==> src/rtl/pipe_hazard_ctrl_pkg.sv <==
// Shared definitions for the pipeline hazard controller: MDU FSM encoding and
// register-match helper.
package pipe_hazard_ctrl_pkg;

    typedef enum logic [0:0] {
        ST_RUN      = 1'b0,
        ST_MDU_BUSY = 1'b1
    } mdu_state_e;

    localparam logic [4:0] REG_ZERO = 5'd0;

    // Register 0 is hardwired, so a dependency through it is never a hazard.
    function automatic logic reg_match(input logic [4:0] a, input logic [4:0] b);
        return (a != REG_ZERO) && (a == b);
    endfunction

    function automatic int mdu_cnt_width(input int div_cycles);
        return (div_cycles > 1) ? $clog2(div_cycles) : 1;
    endfunction

endpackage

==> src/rtl/pipe_hazard_ctrl_mdu_busy_timer.sv <==
// MDU occupancy tracker: loads the op latency on issue, counts down, and flags
// the final busy cycle.
module mdu_busy_timer
    import pipe_hazard_ctrl_pkg::*;
#(
    parameter int MUL_CYCLES = 4,
    parameter int DIV_CYCLES = 32,
    parameter int CNT_W      = 5
) (
    input  logic clk,
    input  logic rst_n,
    input  logic start,
    input  logic is_div,
    output logic busy,
    output logic done
);

    localparam logic [CNT_W-1:0] CNT_ZERO = {CNT_W{1'b0}};
    localparam logic [CNT_W-1:0] CNT_ONE  = CNT_W'(1);
    localparam logic [CNT_W-1:0] MUL_LOAD = CNT_W'(MUL_CYCLES - 1);
    localparam logic [CNT_W-1:0] DIV_LOAD = CNT_W'(DIV_CYCLES - 1);

    mdu_state_e       state_r;
    logic [CNT_W-1:0] cnt_r;

    // FSM and countdown; a start on the final busy cycle chains straight into the next op.
    always_ff @(posedge clk or negedge rst_n) begin
        if (!rst_n) begin
            state_r <= ST_RUN;
            cnt_r   <= CNT_ZERO;
        end else begin
            case (state_r)
                ST_RUN: begin
                    if (start) begin
                        state_r <= ST_MDU_BUSY;
                        cnt_r   <= is_div ? DIV_LOAD : MUL_LOAD;
                    end else begin
                        state_r <= ST_RUN;
                        cnt_r   <= CNT_ZERO;
                    end
                end
                ST_MDU_BUSY: begin
                    if (cnt_r == CNT_ZERO) begin
                        if (start) begin
                            state_r <= ST_MDU_BUSY;
                            cnt_r   <= is_div ? DIV_LOAD : MUL_LOAD;
                        end else begin
                            state_r <= ST_RUN;
                        end
                    end else begin
                        cnt_r <= cnt_r - CNT_ONE;
                    end
                end
                default: begin
                    state_r <= ST_RUN;
                    cnt_r   <= CNT_ZERO;
                end
            endcase
        end
    end

    assign busy = (state_r == ST_MDU_BUSY);
    assign done = (state_r == ST_MDU_BUSY) && (cnt_r == CNT_ZERO);

endmodule

==> src/rtl/pipe_hazard_ctrl.sv <==
// Stall/flush controller for the 5-stage MIPS pipeline with MDU occupancy
// tracking and a saturating stall-cycle counter.
module pipe_hazard_ctrl
    import pipe_hazard_ctrl_pkg::*;
#(
    parameter int MUL_CYCLES = 4,
    parameter int DIV_CYCLES = 32
) (
    input  logic        clk,
    input  logic        rst_n,
    input  logic [4:0]  RsD,
    input  logic [4:0]  RtD,
    input  logic        BranchD,
    input  logic        MduUseD,
    input  logic [4:0]  RtE,
    input  logic [4:0]  WriteRegE,
    input  logic        RegWriteE,
    input  logic        MemtoRegE,
    input  logic        MduStartE,
    input  logic        MduIsDivE,
    input  logic        MispredictE,
    input  logic [4:0]  WriteRegM,
    input  logic        MemtoRegM,
    input  logic        ImemReadyF,
    output logic        StallF,
    output logic        StallD,
    output logic        FlushD,
    output logic        FlushE,
    output logic        MduBusy,
    output logic        MduDone,
    output logic [31:0] StallCnt
);

    localparam int CNT_W = mdu_cnt_width(DIV_CYCLES);

    logic        lwstall_s;
    logic        brstall_s;
    logic        mdustall_s;
    logic        dstall_s;
    logic        mdu_busy_s;
    logic        mdu_done_s;
    logic [31:0] stall_cnt_r;

    mdu_busy_timer #(
        .MUL_CYCLES (MUL_CYCLES),
        .DIV_CYCLES (DIV_CYCLES),
        .CNT_W      (CNT_W)
    ) u_mdu_timer (
        .clk    (clk),
        .rst_n  (rst_n),
        .start  (MduStartE),
        .is_div (MduIsDivE),
        .busy   (mdu_busy_s),
        .done   (mdu_done_s)
    );

    assign lwstall_s  = MemtoRegE & (reg_match(RtE, RsD) | reg_match(RtE, RtD));
    assign brstall_s  = BranchD &
                        ((RegWriteE & (reg_match(WriteRegE, RsD) | reg_match(WriteRegE, RtD))) |
                         (MemtoRegM & (reg_match(WriteRegM, RsD) | reg_match(WriteRegM, RtD))));
    // The MDU result is forwardable on its done cycle, so no stall is needed then.
    assign mdustall_s = MduUseD & mdu_busy_s & ~mdu_done_s;
    assign dstall_s   = lwstall_s | brstall_s | mdustall_s;

    // Priority mux: redirect beats data hazards, which beat a fetch wait.
    always_comb begin
        StallF = 1'b0;
        StallD = 1'b0;
        FlushD = 1'b0;
        FlushE = 1'b0;
        if (!rst_n) begin
            StallF = 1'b0;
            StallD = 1'b0;
            FlushD = 1'b0;
            FlushE = 1'b0;
        end else if (MispredictE) begin
            FlushD = 1'b1;
            FlushE = 1'b1;
        end else if (dstall_s) begin
            StallF = 1'b1;
            StallD = 1'b1;
            FlushE = 1'b1;
        end else if (!ImemReadyF) begin
            StallF = 1'b1;
            FlushD = 1'b1;
        end else begin
            StallF = 1'b0;
            StallD = 1'b0;
            FlushD = 1'b0;
            FlushE = 1'b0;
        end
    end

    // Saturating count of decode-stall cycles.
    always_ff @(posedge clk or negedge rst_n) begin
        if (!rst_n) begin
            stall_cnt_r <= 32'd0;
        end else if (StallD && (stall_cnt_r != 32'hFFFF_FFFF)) begin
            stall_cnt_r <= stall_cnt_r + 32'd1;
        end
    end

    assign MduBusy  = mdu_busy_s;
    assign MduDone  = mdu_done_s;
    assign StallCnt = stall_cnt_r;

endmodule
==> config.mk <==
export PLATFORM = asap7
export DESIGN_NAME = pipe_hazard_ctrl
export DESIGN_NICKNAME = d
export VERILOG_FILES = /design/src/rtl/pipe_hazard_ctrl_pkg.sv /design/src/rtl/pipe_hazard_ctrl_mdu_busy_timer.sv /design/src/rtl/pipe_hazard_ctrl.sv
export SDC_FILE = /design/constraint.sdc
export NUM_CORES = 1
export LEC_CHECK = 0
export ABC_AREA = 0
export BUFFER_PORTS_ARGS = -buffer_cell BUFx3_ASAP7_75t_R
export CAP_MARGIN = 20
export CELL_PAD_IN_SITES_DETAIL_PLACEMENT = 1
export CELL_PAD_IN_SITES_GLOBAL_PLACEMENT = 2
export CORE_MARGIN = 2.5
export CORE_UTILIZATION = 37
export CORNER = TC
export DETAILED_ROUTE_END_ITERATION = 16
export HOLD_SLACK_MARGIN = 5.0
export MAX_ROUTING_LAYER = M5
export PLACE_DENSITY_LB_ADDON = 0.25
export SLEW_MARGIN = 5
export SYNTH_ARGS = -nofsm -noshare
export SYNTH_HDL_FRONTEND = slang
export SYNTH_SLANG_ARGS = --single-unit
==> constraint.sdc <==
# times in ps, capacitances in fF
create_clock -name clk -period 340 [get_ports clk]
set_input_delay 17 -clock clk [delete_from_list [all_inputs] [get_ports clk]]
set_output_delay 17 -clock clk [all_outputs]
set_load 2 [all_outputs]
### Yosys cells after proc, flatten, opt, wreduce, memory -nomap -nowiden

Cells that the tools add are included.
W data, S select, Z words.

| word-level totals | value |
|---|---|
| register bits | 38 |
| bits of input ports | 36 |
| output and inout port bits | 38 |
| word-level logic and storage cells | 59 |

| operators by class | value |
|---|---|
| $add $sub $neg | 2 |
| eq/ne operators | 8 |
| multiplexer cells | 20 |
| bitwise logic cells | 14 |
| reduce and logical (&&, ||, !) cells | 12 |

Operators with widths:

| cell | number |
|---|---|
| $add A32 B1 Y32 const B | 1 |
| $ne A32 B32 Y1 const B | 1 |
| $eq A5 B5 Y1 | 6 |
| $mux W5 | 4 |
| $reduce_bool A5 Y1 | 3 |
| $mux W1 | 14 |
| $pmux W5 S2 | 1 |
| $logic_and A1 B1 Y1 | 8 |
| $and A1 B1 Y1 | 6 |
| $or A1 B1 Y1 | 6 |
| $logic_not A5 Y1 | 1 |
| $sub A5 B1 Y5 const B | 1 |
| $ne A3 B3 Y1 const B | 1 |
| $not A1 Y1 | 2 |
| $pmux W1 S2 | 1 |

### Longest topological paths before layout

Gate-level depths: netlist of the first run.

| logic depth | value |
|---|---|
| depth after elaboration | 12 |
| mapped depth | 8 |
| depth with buffers taken out | 6 |

### By module

From an unflattened synthesis of the first run, not the netlist that was laid out.

| second synthesis, totals | value |
|---|---|
| cell total of the unflattened synthesis | 268 |
| area, all modules | 38.477 µm² |

Modules (own cells, without submodules):

| module | instances | cells an instance | area an instance (µm²) | seq. area each (µm²) |
|---|---|---|---|---|
| pipe_hazard_ctrl | 1 | 239 | 33.767 | 12.131 |
| mdu_busy_timer | 1 | 29 | 4.709 | 2.274 |

### Worst setup path after synthesis of the first run

No wires, ideal clock.

| timing | value |
|---|---|
| path type | reg2reg |
| start point | register stall_cnt_r[1], in the netlist StallCnt[1] |
| end point | register stall_cnt_r[27], in the netlist StallCnt[27] |
| setup time | 28.6 ps |
| data arrival time | 294.2 ps |
| required time | 311.4 ps |
| path slack | 17.2 ps |
| cell stages (with the launch flop) | 8 |
| buffers on the path | 1 |
| clock period less this slack | 322.8 ps |
| cell sequence | DFFASRHQNx1 -> OR4x2 -> NOR3x2 -> BUFx3 -> AND5x1 -> OA31x2 -> AND2x2 -> XNOR2x1 |

| on the way | value |
|---|---|
| word-level cells in the longest chain between the ends | 2 |
| elaborated cells between the ends (all ways) | 3 |
| those cells by class | add/sub: 1; eq/ne: 1; reduce/logical: 1 |

RTL lines:

| item | RTL line | source |
|---|---|---|
| start, declared | pipe_hazard_ctrl.sv:42 | `logic [31:0] stall_cnt_r;` |
| start signal, assigned | pipe_hazard_ctrl.sv:99 | `stall_cnt_r <= stall_cnt_r + 32'd1;` |
| parallel branches: the longest is 2 deep, another holds $add A32 B1 Y32 | n/a |  |

Parallel ways; which one is timed is not known.
A chain may end at the register's enable or synchronous reset.

### Worst setup path after layout of the first run

| timing | value |
|---|---|
| start point | register u_mdu_timer.cnt_r[3] |
| end point | output FlushD |

| on the way | value |
|---|---|
| word-level cells in the longest chain between the ends | 8 |

RTL lines:

| item | RTL line | source |
|---|---|---|
| start, declared | pipe_hazard_ctrl_mdu_busy_timer.sv:24 | `logic [CNT_W-1:0] cnt_r;` |
| start signal, assigned | pipe_hazard_ctrl_mdu_busy_timer.sv:36 | `cnt_r <= is_div ? DIV_LOAD : MUL_LOAD;` |
| start signal, assigned | pipe_hazard_ctrl_mdu_busy_timer.sv:46 | `cnt_r <= is_div ? DIV_LOAD : MUL_LOAD;` |
| start signal, assigned | pipe_hazard_ctrl_mdu_busy_timer.sv:51 | `cnt_r <= cnt_r - CNT_ONE;` |
| $logic_not A5 Y1 | pipe_hazard_ctrl_mdu_busy_timer.sv:63 | `assign done = (state_r == ST_MDU_BUSY) && (cnt_r == CNT_ZERO);` |
| $logic_and A1 B1 Y1 | pipe_hazard_ctrl_mdu_busy_timer.sv:63 |  |
| $not A1 Y1 | pipe_hazard_ctrl.sv:62 | `assign mdustall_s = MduUseD & mdu_busy_s & ~mdu_done_s;` |
| $and A1 B1 Y1 | pipe_hazard_ctrl.sv:62 |  |
| $or A1 B1 Y1 | pipe_hazard_ctrl.sv:63 | `assign dstall_s = lwstall_s \| brstall_s \| mdustall_s;` |
| $mux W1 | pipe_hazard_ctrl.sv:79 | `end else if (dstall_s) begin` |
| $mux W1 | pipe_hazard_ctrl.sv:76 | `end else if (MispredictE) begin` |
| $mux W1 | pipe_hazard_ctrl.sv:71 | `if (!rst_n) begin` |
| end, declared | pipe_hazard_ctrl.sv:27 | `output logic FlushD,` |

No other way between the ends.

==> results.json, run 1 <==
{
  "status": "finished, violations left",
  "violations": "setup timing",
  "antenna_cells": 0,
  "start_kind": "flop",
  "worst_setup_path_end_kind": "primary output",
  "grt_usage": 0.0674,
  "port_buffers": 73,
  "slew_violations": 0,
  "post_dp_cell_area_sq_um": 52.7,
  "row_count": 38,
  "ys.flop_type": "DFFASRHQNx1",
  "cp.depth": 8,
  "fin_crit_sh": 1.01,
  "cts_tree": "built",
  "area_growth_pct": 31.8,
  "fin_cells": 499,
  "die_width_um": 15.6,
  "clockBufferDepth": 2,
  "synth_area_leaders": "DFFASRHQNx1 35%, XNOR2x2 13%, XNOR2x1 10%",
  "crit_start": "u_mdu_timer.cnt_r[3]",
  "slew_headroom": 0.712,
  "gr-total-overflow": 0,
  "first_iter_violations": 41,
  "skew_ps": 4.69,
  "crit_buf_inv": 2,
  "synth_area_per_cell_sq_um": 0.149,
  "clkLatencyLatePin_ps": 54,
  "routed-wl-m4_um": 81,
  "top_level_ports": 74,
  "cp_max_fo": 3,
  "cts_buffers": 5,
  "cpPeakStageDelay_ps": 68,
  "yosysTopAreaCellShare": 0.345,
  "rsz0062_at_grt": "yes",
  "crit_path_top_delay_cell": "DFFASRHQNx1",
  "synth_warnings": 1,
  "wl_per_cell_um": 2.10,
  "p_leak_nw": 46.0,
  "worstSetupPathType": "reg2out",
  "gp_congestion": 0.563,
  "synth_common_cells": "39 x INVx1, 38 x DFFASRHQNx1, 35 x XNOR2x2",
  "ys_types": 35,
  "root_buffer": "BUFx2",
  "routed-via-count": 3103,
  "drc_errors": 0,
  "setup_violations": 1,
  "synth-seq-cells": 38,
  "grt_pass1_wl_um": 1620,
  "routed-wl-m3_um": 490,
  "yosysTopAreaCell": "DFFASRHQNx1",
  "synth.most_common_cell": "INVx1",
  "cap_violations": 0,
  "timing.hold.ws_ps": 15.0,
  "required_ps": 323,
  "worstMarginPinSlew_ps": 92.1,
  "syn_inst": 280,
  "die_y_um": 15.6,
  "cellPowerDensity_nw_per_um2": 12300,
  "p_total_mw": 0.674,
  "via_per_inst": 6.22,
  "fill_cells": 767,
  "cts_sinks": 38,
  "r2r_end": "StallCnt[21]",
  "coreArea_sq_um": 108,
  "first_global_vias": 2962,
  "final.setup.tns_ps": -3.31,
  "netlist_area_sq_um": 41.7,
  "async_flop_share": 1.00,
  "wirelength_um": 1050,
  "clk_pin_slew_ps": 36,
  "dp_cells": 476,
  "r2r_slack_ps": 12,
  "dieArea_sq_um": 244,
  "synth_seq_area_share": 0.345,
  "dp_hpwl_um": 850,
  "first_pass_iters": 3,
  "cp_data_arrival_time_ps": 326,
  "r2r_cells": 6,
  "final_area_sq_um": 55.0,
  "min_period_ps": 343,
  "report.final.hold_viol_count": 0,
  "drtAntennaViolNets": 0,
  "routedLengthm2_um": 383,
  "htree_levels": 2,
  "grt_max_degree": 24,
  "endpoint": "FlushD",
  "layout.nets": 458,
  "crit_path_frequent_cell": "BUFx6f",
  "ir_worst_vdd_mv": 4.48,
  "drive_above_1_share": 0.463,
  "crit_chain": "AND4x1, AOI21x1, AND2x2, OR4x2, BUFx6f, NOR2x2, OA21x2, BUFx6f",
  "setup_slack_ps": -3.31,
  "worstHoldPathType": "in2async",
  "initial_core_util": 0.386,
  "path_delay_family": "simple AND/OR/NAND/NOR gates",
  "r2r_start": "StallCnt[7]",
  "max_freq_mhz": 2910
}
## stage by stage
step                       util  setup slack [ps]
after floorplan               -              17.2
after CTS                 0.506             -7.71
after global routing      0.509             -18.8
final                     0.509             -3.31
after global placement    0.488              8.09
after detailed placement  0.488              3.73
## timing repair
item / CTS / global route
pin swaps: 4 / 1
cloned: 1 / 0
gates resized for setup: 5 / 1
setup endpoints to repair: 5 / 4
setup buffers: 5 / 2
hold endpoints to repair: 21 / 0
hold buffers: 7 / 0
## how the worst min path moves through the flow
stage               from          endpoint  slack [ps]  cells after the start
6_report           rst_n      StallCnt[23]          15                      4
5_1_grt        MduStartE  u_mdu_timer.busy          11                      4
4_1_cts        MduStartE  u_mdu_timer.busy          14                      4
3_5_place_dp       rst_n      StallCnt[28]          23                      1
3_3_place_gp       rst_n      StallCnt[28]          24                      1
2_1_floorplan      rst_n       StallCnt[0]          -4                      0
## kinds of logic (layout without fill, tap and decap cells)
kind of cell / after synthesis / in the layout / share of synthesized area
AO/OA/AOI/OAI: 22 / 22 / 0.0731
flip-flops: 38 / 38 / 0.345
XOR/XNOR: 60 / 60 / 0.240
other: 1 / 38 / 0.00105
AND/OR/NAND/NOR: 107 / 108 / 0.269
buffers and inverters: 52 / 157 / 0.0724
## metal layers
layer  vias to the layer above  GRT usage  share of wire
M3                         149     0.0974           0.47
M6                           0          -              0
M2                        1721      0.106           0.37
M4                          68     0.0227          0.077
M1                        1165          -              -
M7                           -          -              0
M5                           0     0.0283          0.088
## worst min-delay path, delay by kind of cell
| kind | cells | cell delay (ps) |
|---|---|---|
| buffers and inverters | 4 | 90 |
## power breakdown
group	internal (mW)	switching, mW	total, mW	leakage, nW
clock	0.0399	0.0443	0.0841	0.955
combinational	0.190	0.176	0.366	37.7
sequential	0.187	0.0360	0.223	7.35
total	0.417	0.256	0.674	46.0
## cell type report
cell class / count / area [sq um] / area share
multi-input cells: 190 / 24.4 / 0.444
flip-flops and latches: 38 / 14.4 / 0.262
repair buffers: 110 / 9.75 / 0.178
well taps: 76 / 2.22 / 0.0403
inverters: 39 / 1.71 / 0.0310
tie cells: 38 / 1.66 / 0.0302
clock buffers: 8 / 0.816 / 0.0149
## flip-flops by register name (all words and copies together), names as in the netlist
signal,count
u_mdu_timer.cnt_r,5
StallCnt,32
u_mdu_timer.busy,1
## placed cells by master (no fill, tap or decap)
| master | instances |
|---|---|
| BUFx3 | 99 |
| INVx1 | 39 |
| DFFASRHQNx1 | 38 |
| TIEHIx1 | 38 |
| XNOR2x2 | 35 |
| AND3x1 | 28 |
| XNOR2x1 | 25 |
| AND5x1 | 13 |
| BUFx2 | 13 |
| NOR2x1 | 12 |
| AND4x2 | 10 |
| AND2x2 | 9 |
| AND4x1 | 8 |
| OA21x2 | 6 |
| OR5x1 | 5 |
| OR3x1 | 5 |
| OA31x2 | 5 |
| BUFx6f | 4 |
| AOI21x1 | 3 |
| OR2x2 | 3 |
| NAND2x1 | 3 |
| OAI21x1 | 3 |
| OR4x2 | 2 |
| AO21x1 | 2 |
| OR4x1 | 2 |
| NOR3x1 | 2 |
| OA211x2 | 1 |
| NAND2x2 | 1 |
| NOR2x2 | 1 |
| NOR3x2 | 1 |
| AND5x2 | 1 |
| NAND3x2 | 1 |
| OR3x2 | 1 |
| OA22x2 | 1 |
| AOI221x1 | 1 |
| BUFx8 | 1 |
| BUFx10 | 1 |
(Power assumes the default switching activity.)
==> inputs of run 2 (changes only) <==
--- a/config.mk
+++ b/config.mk
@@ -13,6 +13,7 @@
 export CORE_MARGIN = 2.5
 export CORE_UTILIZATION = 37
 export CORNER = TC
+export CTS_BUF_LIST = BUFx16f_ASAP7_75t_R
 export DETAILED_ROUTE_END_ITERATION = 16
 export HOLD_SLACK_MARGIN = 5.0
 export MAX_ROUTING_LAYER = M5
==> run 2 against run 1 <==
The flow now finishes without violations. Global-route usage shrank 0.14 points. Die area is the same. Combinational power is essentially flat. Worst hold slack lost 5.4 ps. Fmax grew 2.0%. First-iteration DRC count grew 66%. Sequential power is essentially flat. Non-clock buffer count shrank 4. Register-to-register slack lost 8 ps. Clock power grew 88%. Critical path depth shrank 2. Clock skew shrank 1.5 ps. Critical endpoint is now StallCnt[21]. Largest cell class unchanged.
==> results.json, run 2 (synthesis gave the netlist of run 1 again) <==
{
  "status": "complete, no violations",
  "port_buffers": 73,
  "drc_errors": 0,
  "cellPowerDensity_nw_per_um2": 13500,
  "max_freq_mhz": 2970,
  "post_dp_cell_area_sq_um": 52.7,
  "gp_congestion": 0.563,
  "layout_common_cells": "99 x BUFx3, 40 x INVx1, 38 x DFFASRHQNx1, 38 x TIEHIx1, 35 x XNOR2x2",
  "top_level_ports": 74,
  "whs_endpoint": "u_mdu_timer.cnt_r[4]",
  "worstSetupPathType": "reg2reg",
  "cap_violations": 0,
  "setup_violations": 0,
  "dieArea_sq_um": 244,
  "worstMarginPinSlew_ps": 80.0,
  "regArea_sq_um": 14.4,
  "die_y_um": 15.6,
  "report.final.hold_viol_count": 0,
  "crit_buf_inv": 0,
  "clkLatencyLatePin_ps": 42,
  "rsz0062_at_grt": "yes",
  "area_growth_pct": 33.2,
  "fill_cells": 746,
  "cp.depth": 6,
  "worst_setup_path_end_kind": "flop",
  "dp_cells": 476,
  "slew_violations": 0,
  "r2r_start": "StallCnt[7]",
  "fin_crit_sh": 0.990,
  "htree_levels": 2,
  "required_ps": 363,
  "crit_chain": "OR4x1, NOR3x2, NAND3x2, OR3x4, AND5x1, XNOR2x2",
  "swShare": 0.355,
  "die_width_um": 15.6,
  "antenna_cells": 0,
  "clk_pin_slew_ps": 11,
  "p_switching_mw": 0.267,
  "r2r_end": "StallCnt[21]",
  "start_kind": "flop",
  "path_delay_family": "simple AND/OR/NAND/NOR gates",
  "multi_input_area_sq_um": 24.3,
  "largest_reg_flops": 32,
  "gr-total-overflow": 0,
  "final.setup.tns_ps": 0,
  "cpPeakStageDelay_ps": 69,
  "routed-via-count": 3045,
  "r2r_slack_ps": 3,
  "seqPwrFrac": 0.301,
  "first_global_vias": 2933,
  "initial_core_util": 0.386,
  "first_iter_violations": 68,
  "clockBufferDepth": 2,
  "routed-wl-m4_um": 77,
  "grt_pass1_wl_um": 1580,
  "fin_cells": 494,
  "whs_path_depth": 3,
  "r2r_cells": 6,
  "dp_hpwl_um": 850,
  "power.share.clock": 0.211,
  "comb_power_share": 0.488,
  "routedLengthm2_um": 371,
  "cp_max_fo": 26,
  "grt_usage": 0.0660,
  "root_buffer": "BUFx16f",
  "worstHoldPathType": "in2reg",
  "cts_tree": "built",
  "layout_commonest_cell": "BUFx3",
  "final_util": 0.514,
  "skew_ps": 3.21,
  "final_area_sq_um": 55.5,
  "hp-start": "MduIsDivE",
  "drtAntennaViolNets": 0,
  "cp_data_arrival_time_ps": 359,
  "via_per_inst": 6.16,
  "cts_buffers": 5,
  "row_count": 38,
  "wirelength_um": 1030,
  "slew_headroom": 0.750,
  "p_leak_nw": 47.4,
  "grt_max_degree": 27,
  "crit_path_top_delay_cell": "OR3x4",
  "min_period_ps": 337,
  "p_int_mw": 0.484,
  "routed-wl-m3_um": 484,
  "coreArea_sq_um": 108,
  "ir_worst_vdd_mv": 4.92,
  "drive_above_1_share": 0.457,
  "cts_sinks": 38,
  "layout.nets": 453,
  "first_pass_iters": 6,
  "wl_per_cell_um": 2.08
}
-- run 2: cell types whose count changed in the layout (fill, tap and decap cells not counted), sizes merged --
cell / before / now
BUF: 118 / 111
OR3: 6 / 5
INV: 39 / 42
-- run 2: metal layers --
metal	vias up	global-route usage	part of all wire
M6	0	-	0
M4	70	0.0233	0.075
M5	0	0.0286	0.090
M1	1154	-	-
M3	128	0.0963	0.47
M2	1693	0.101	0.36
M7	-	-	0
-- run 2: stage by stage --
step | hold WS [ps] | setup slack [ps] | power, mW
2_1_floorplan | -4.16 | 17.2 | 0.456
3_3_place_gp | 24.1 | 8.09 | 0.577
3_5_place_dp | 23.1 | 3.73 | 0.581
4_1_cts | 8.87 | 1.14 | 0.748
5_1_grt | 9.19 | -6.98 | 0.783
6_report | 9.60 | 3.46 | 0.750
-- run 2: cell type report --
class	instances	area share
clock buffer	5	0.0289
clock inverter	3	0.00289
inverter	39	0.0307
multi-input combinational	189	0.438
sequential	38	0.259
tap	76	0.0399
tie	38	0.0299
timing repair buffer	106	0.170
-- run 2: worst max path at each step --
stage,startpoint,endpoint,slack [ps]
6_report,StallCnt[7],StallCnt[21],3
2_1_floorplan,StallCnt[1],StallCnt[27],17
3_3_place_gp,StallCnt[7],StallCnt[21],8
4_1_cts,StallCnt[7],StallCnt[21],1
3_5_place_dp,StallCnt[7],StallCnt[21],4
5_1_grt,u_mdu_timer.cnt_r[3],FlushD,-7
-- run 2: power by group through the flow --
stage                     sequential (mW)  combinational, mW  clock, mW
after floorplan                     0.241              0.215          0
after global placement              0.229              0.348          0
after detailed placement            0.230              0.351          0
after CTS                           0.226              0.361      0.160
after global routing                0.229              0.387      0.166
final                               0.226              0.366      0.158
-- run 2: worst min-delay path, cell delays in order --
cell,delay (ps)
BUFx3,14
NAND2x1,20
OAI21x1,12
-- run 2: what timing repair did --
action                     in CTS  in global routing
setup buffers                   2                  5
hold buffers                    3                  0
resized for setup               3                  4
hold endpoints to repair       16                  0
setup endpoints to repair       3                  6
pin swaps                       2                  4
==> inputs of run 3 (changes only) <==
--- a/config.mk
+++ b/config.mk
@@ -11,7 +11,7 @@
 export CELL_PAD_IN_SITES_DETAIL_PLACEMENT = 1
 export CELL_PAD_IN_SITES_GLOBAL_PLACEMENT = 2
 export CORE_MARGIN = 2.5
-export CORE_UTILIZATION = 37
+export CORE_UTILIZATION = 39
 export CORNER = TC
 export CTS_BUF_LIST = BUFx16f_ASAP7_75t_R
 export DETAILED_ROUTE_END_ITERATION = 16
==> constraint.sdc (replaced) <==
# times in ps, capacitances in fF
create_clock -name clk -period 390 [get_ports clk]
set_input_delay 19.5 -clock clk [delete_from_list [all_inputs] [get_ports clk]]
set_output_delay 19.5 -clock clk [all_outputs]
set_load 2 [all_outputs]
==> run 3 against run 2 <==
Global-route usage is 0.31 points higher. Clock skew up 0.42 ps. Non-clock buffer count is 23 lower. Worst hold slack got worse by 3.6 ps. Die area shrank 3.5%. Power down 17%. Register-to-register slack better by 22 ps. Clock power fell by 13%. First-iteration DRC count decreased by 72%. Core utilization up 0.49 points. Routed wire length fell by 1.5%. Critical endpoint is now FlushD. Largest power group unchanged. Highest routed layer unchanged.
==> results.json, run 3 (synthesis gave the netlist of run 1 again) <==
{
  "status": "complete, no violations",
  "cellPowerDensity_nw_per_um2": 11700,
  "rsz0062_at_grt": "no",
  "setup_slack_ps": 13.3,
  "swShare": 0.366,
  "grt_pass1_wl_um": 1580,
  "required_ps": 371,
  "drtAntennaViolNets": 0,
  "grt_max_degree": 28,
  "worst_setup_path_end_kind": "primary output",
  "wl_per_cell_um": 2.16,
  "p_leak_nw": 43.7,
  "final_area_sq_um": 53.2,
  "min_period_ps": 377,
  "first_global_vias": 2944,
  "top_level_ports": 74,
  "first_pass_iters": 2,
  "port_buffers": 73,
  "report.final.hold_viol_count": 0,
  "root_buffer": "BUFx16f",
  "antenna_cells": 0,
  "layout_commonest_cell": "BUFx3",
  "seqPwrFrac": 0.337,
  "grt_usage": 0.0691,
  "initial_core_util": 0.407,
  "final_util": 0.519,
  "ir_worst_vdd_mv": 3.69,
  "path_delay_family": "simple AND/OR/NAND/NOR gates",
  "comb_power_share": 0.441,
  "dieArea_sq_um": 235,
  "worstMarginPinSlew_ps": 102,
  "wirelength_um": 1010,
  "cpPeakStageDelay_ps": 67,
  "drive_above_1_share": 0.424,
  "slew_headroom": 0.680,
  "largest_reg_flops": 32,
  "cp_data_arrival_time_ps": 357,
  "gp_congestion": 0.570,
  "crit_path_top_delay_cell": "DFFASRHQNx1",
  "first_iter_violations": 19,
  "fill_cells": 716,
  "p_int_mw": 0.395,
  "final.setup.tns_ps": 0,
  "drc_errors": 0,
  "worstSetupPathType": "reg2out",
  "slew_violations": 0,
  "skew_ps": 3.63,
  "power.share.clock": 0.222,
  "setup_violations": 0,
  "cts_tree": "built",
  "clkLatencyLatePin_ps": 42,
  "row_count": 37,
  "via_per_inst": 6.31,
  "layout.nets": 430,
  "coreArea_sq_um": 102,
  "cap_violations": 0,
  "post_dp_cell_area_sq_um": 51.2,
  "die_y_um": 15.3,
  "area_growth_pct": 27.6,
  "crit_buf_inv": 2,
  "cp_max_fo": 18,
  "fin_crit_sh": 0.966,
  "clk_pin_slew_ps": 11,
  "cts_sinks": 38,
  "gr-total-overflow": 0,
  "clockBufferDepth": 2,
  "cts_buffers": 5,
  "p_switching_mw": 0.228,
  "worstHoldPathType": "in2reg",
  "layout_common_cells": "80 x BUFx3, 39 x INVx1, 38 x DFFASRHQNx1, 38 x TIEHIx1, 35 x XNOR2x2",
  "place_ws_ps": 36.8,
  "start_kind": "flop",
  "crit_chain": "AND4x1, AOI21x1, AND2x2, OR4x2, BUFx6f, NOR2x1, OA21x2, BUFx3",
  "routed-via-count": 2951,
  "dp_hpwl_um": 842,
  "max_freq_mhz": 2650,
  "htree_levels": 2,
  "timing.hold.ws_ps": 6.00,
  "die_width_um": 15.3
}
-- run 3: path summary, 6_finish.rpt --
kind / start / end / slack, ps / depth (start not counted)
max: u_mdu_timer.cnt_r[2] / FlushD / 13 / 8
min: MduStartE / u_mdu_timer.busy / 6 / 2
max reg2reg: StallCnt[2] / StallCnt[21] / 26 / 6
min reg2reg: StallCnt[16] / StallCnt[16] / 60 / 1
max in group asynchronous: rst_n / StallCnt[1] / 342 / 3
min in group asynchronous: rst_n / StallCnt[30] / 19 / 3
-- run 3: power groups by stage --
stage               registers [mW]  logic [mW]  clock network, mW
floorplan                    0.210       0.188                  0
global placement             0.212       0.271                  0
detailed placement           0.213       0.273                  0
CTS                          0.211       0.275              0.140
global route                 0.213       0.291              0.144
finish                       0.210       0.275              0.138
-- run 3: area by class of cell --
cell class / count / area (sq um) / area share
repair buffers: 83 / 7.29 / 0.137
inverters: 39 / 1.71 / 0.0321
tie cells: 38 / 1.66 / 0.0312
flip-flops and latches: 38 / 14.4 / 0.271
clock buffers: 5 / 1.60 / 0.0301
multi-input cells: 189 / 24.2 / 0.456
well taps: 74 / 2.16 / 0.0406
clock inverters: 2 / 0.131 / 0.00247
-- run 3: metrics by stage --
step | instances | total power, mW
2_1_floorplan | 317 | 0.397
3_3_place_gp | 458 | 0.483
3_5_place_dp | 458 | 0.486
4_1_cts | 467 | 0.626
5_1_grt | 468 | 0.648
6_report | 468 | 0.623
-- run 3: routing by layer --
layer,part of all wire,global-route usage,wire length (um),up-vias
M1,-,-,-,1107
M2,0.34,0.102,341,1646
M3,0.49,0.107,498,150
M4,0.097,0.0264,98,48
M5,0.072,0.0250,73,0
M6,0,-,0,0
M7,0,-,0,-
-- run 3: repair_timing --
action / 4_1_cts / 5_1_grt
endpoints found under the hold margin: 16 / 0
setup buffers: 0 / 1
cloned: 0 / 0
hold buffers: 2 / 0
endpoints found under the setup margin: 2 / 2
gates resized for setup: 2 / 1
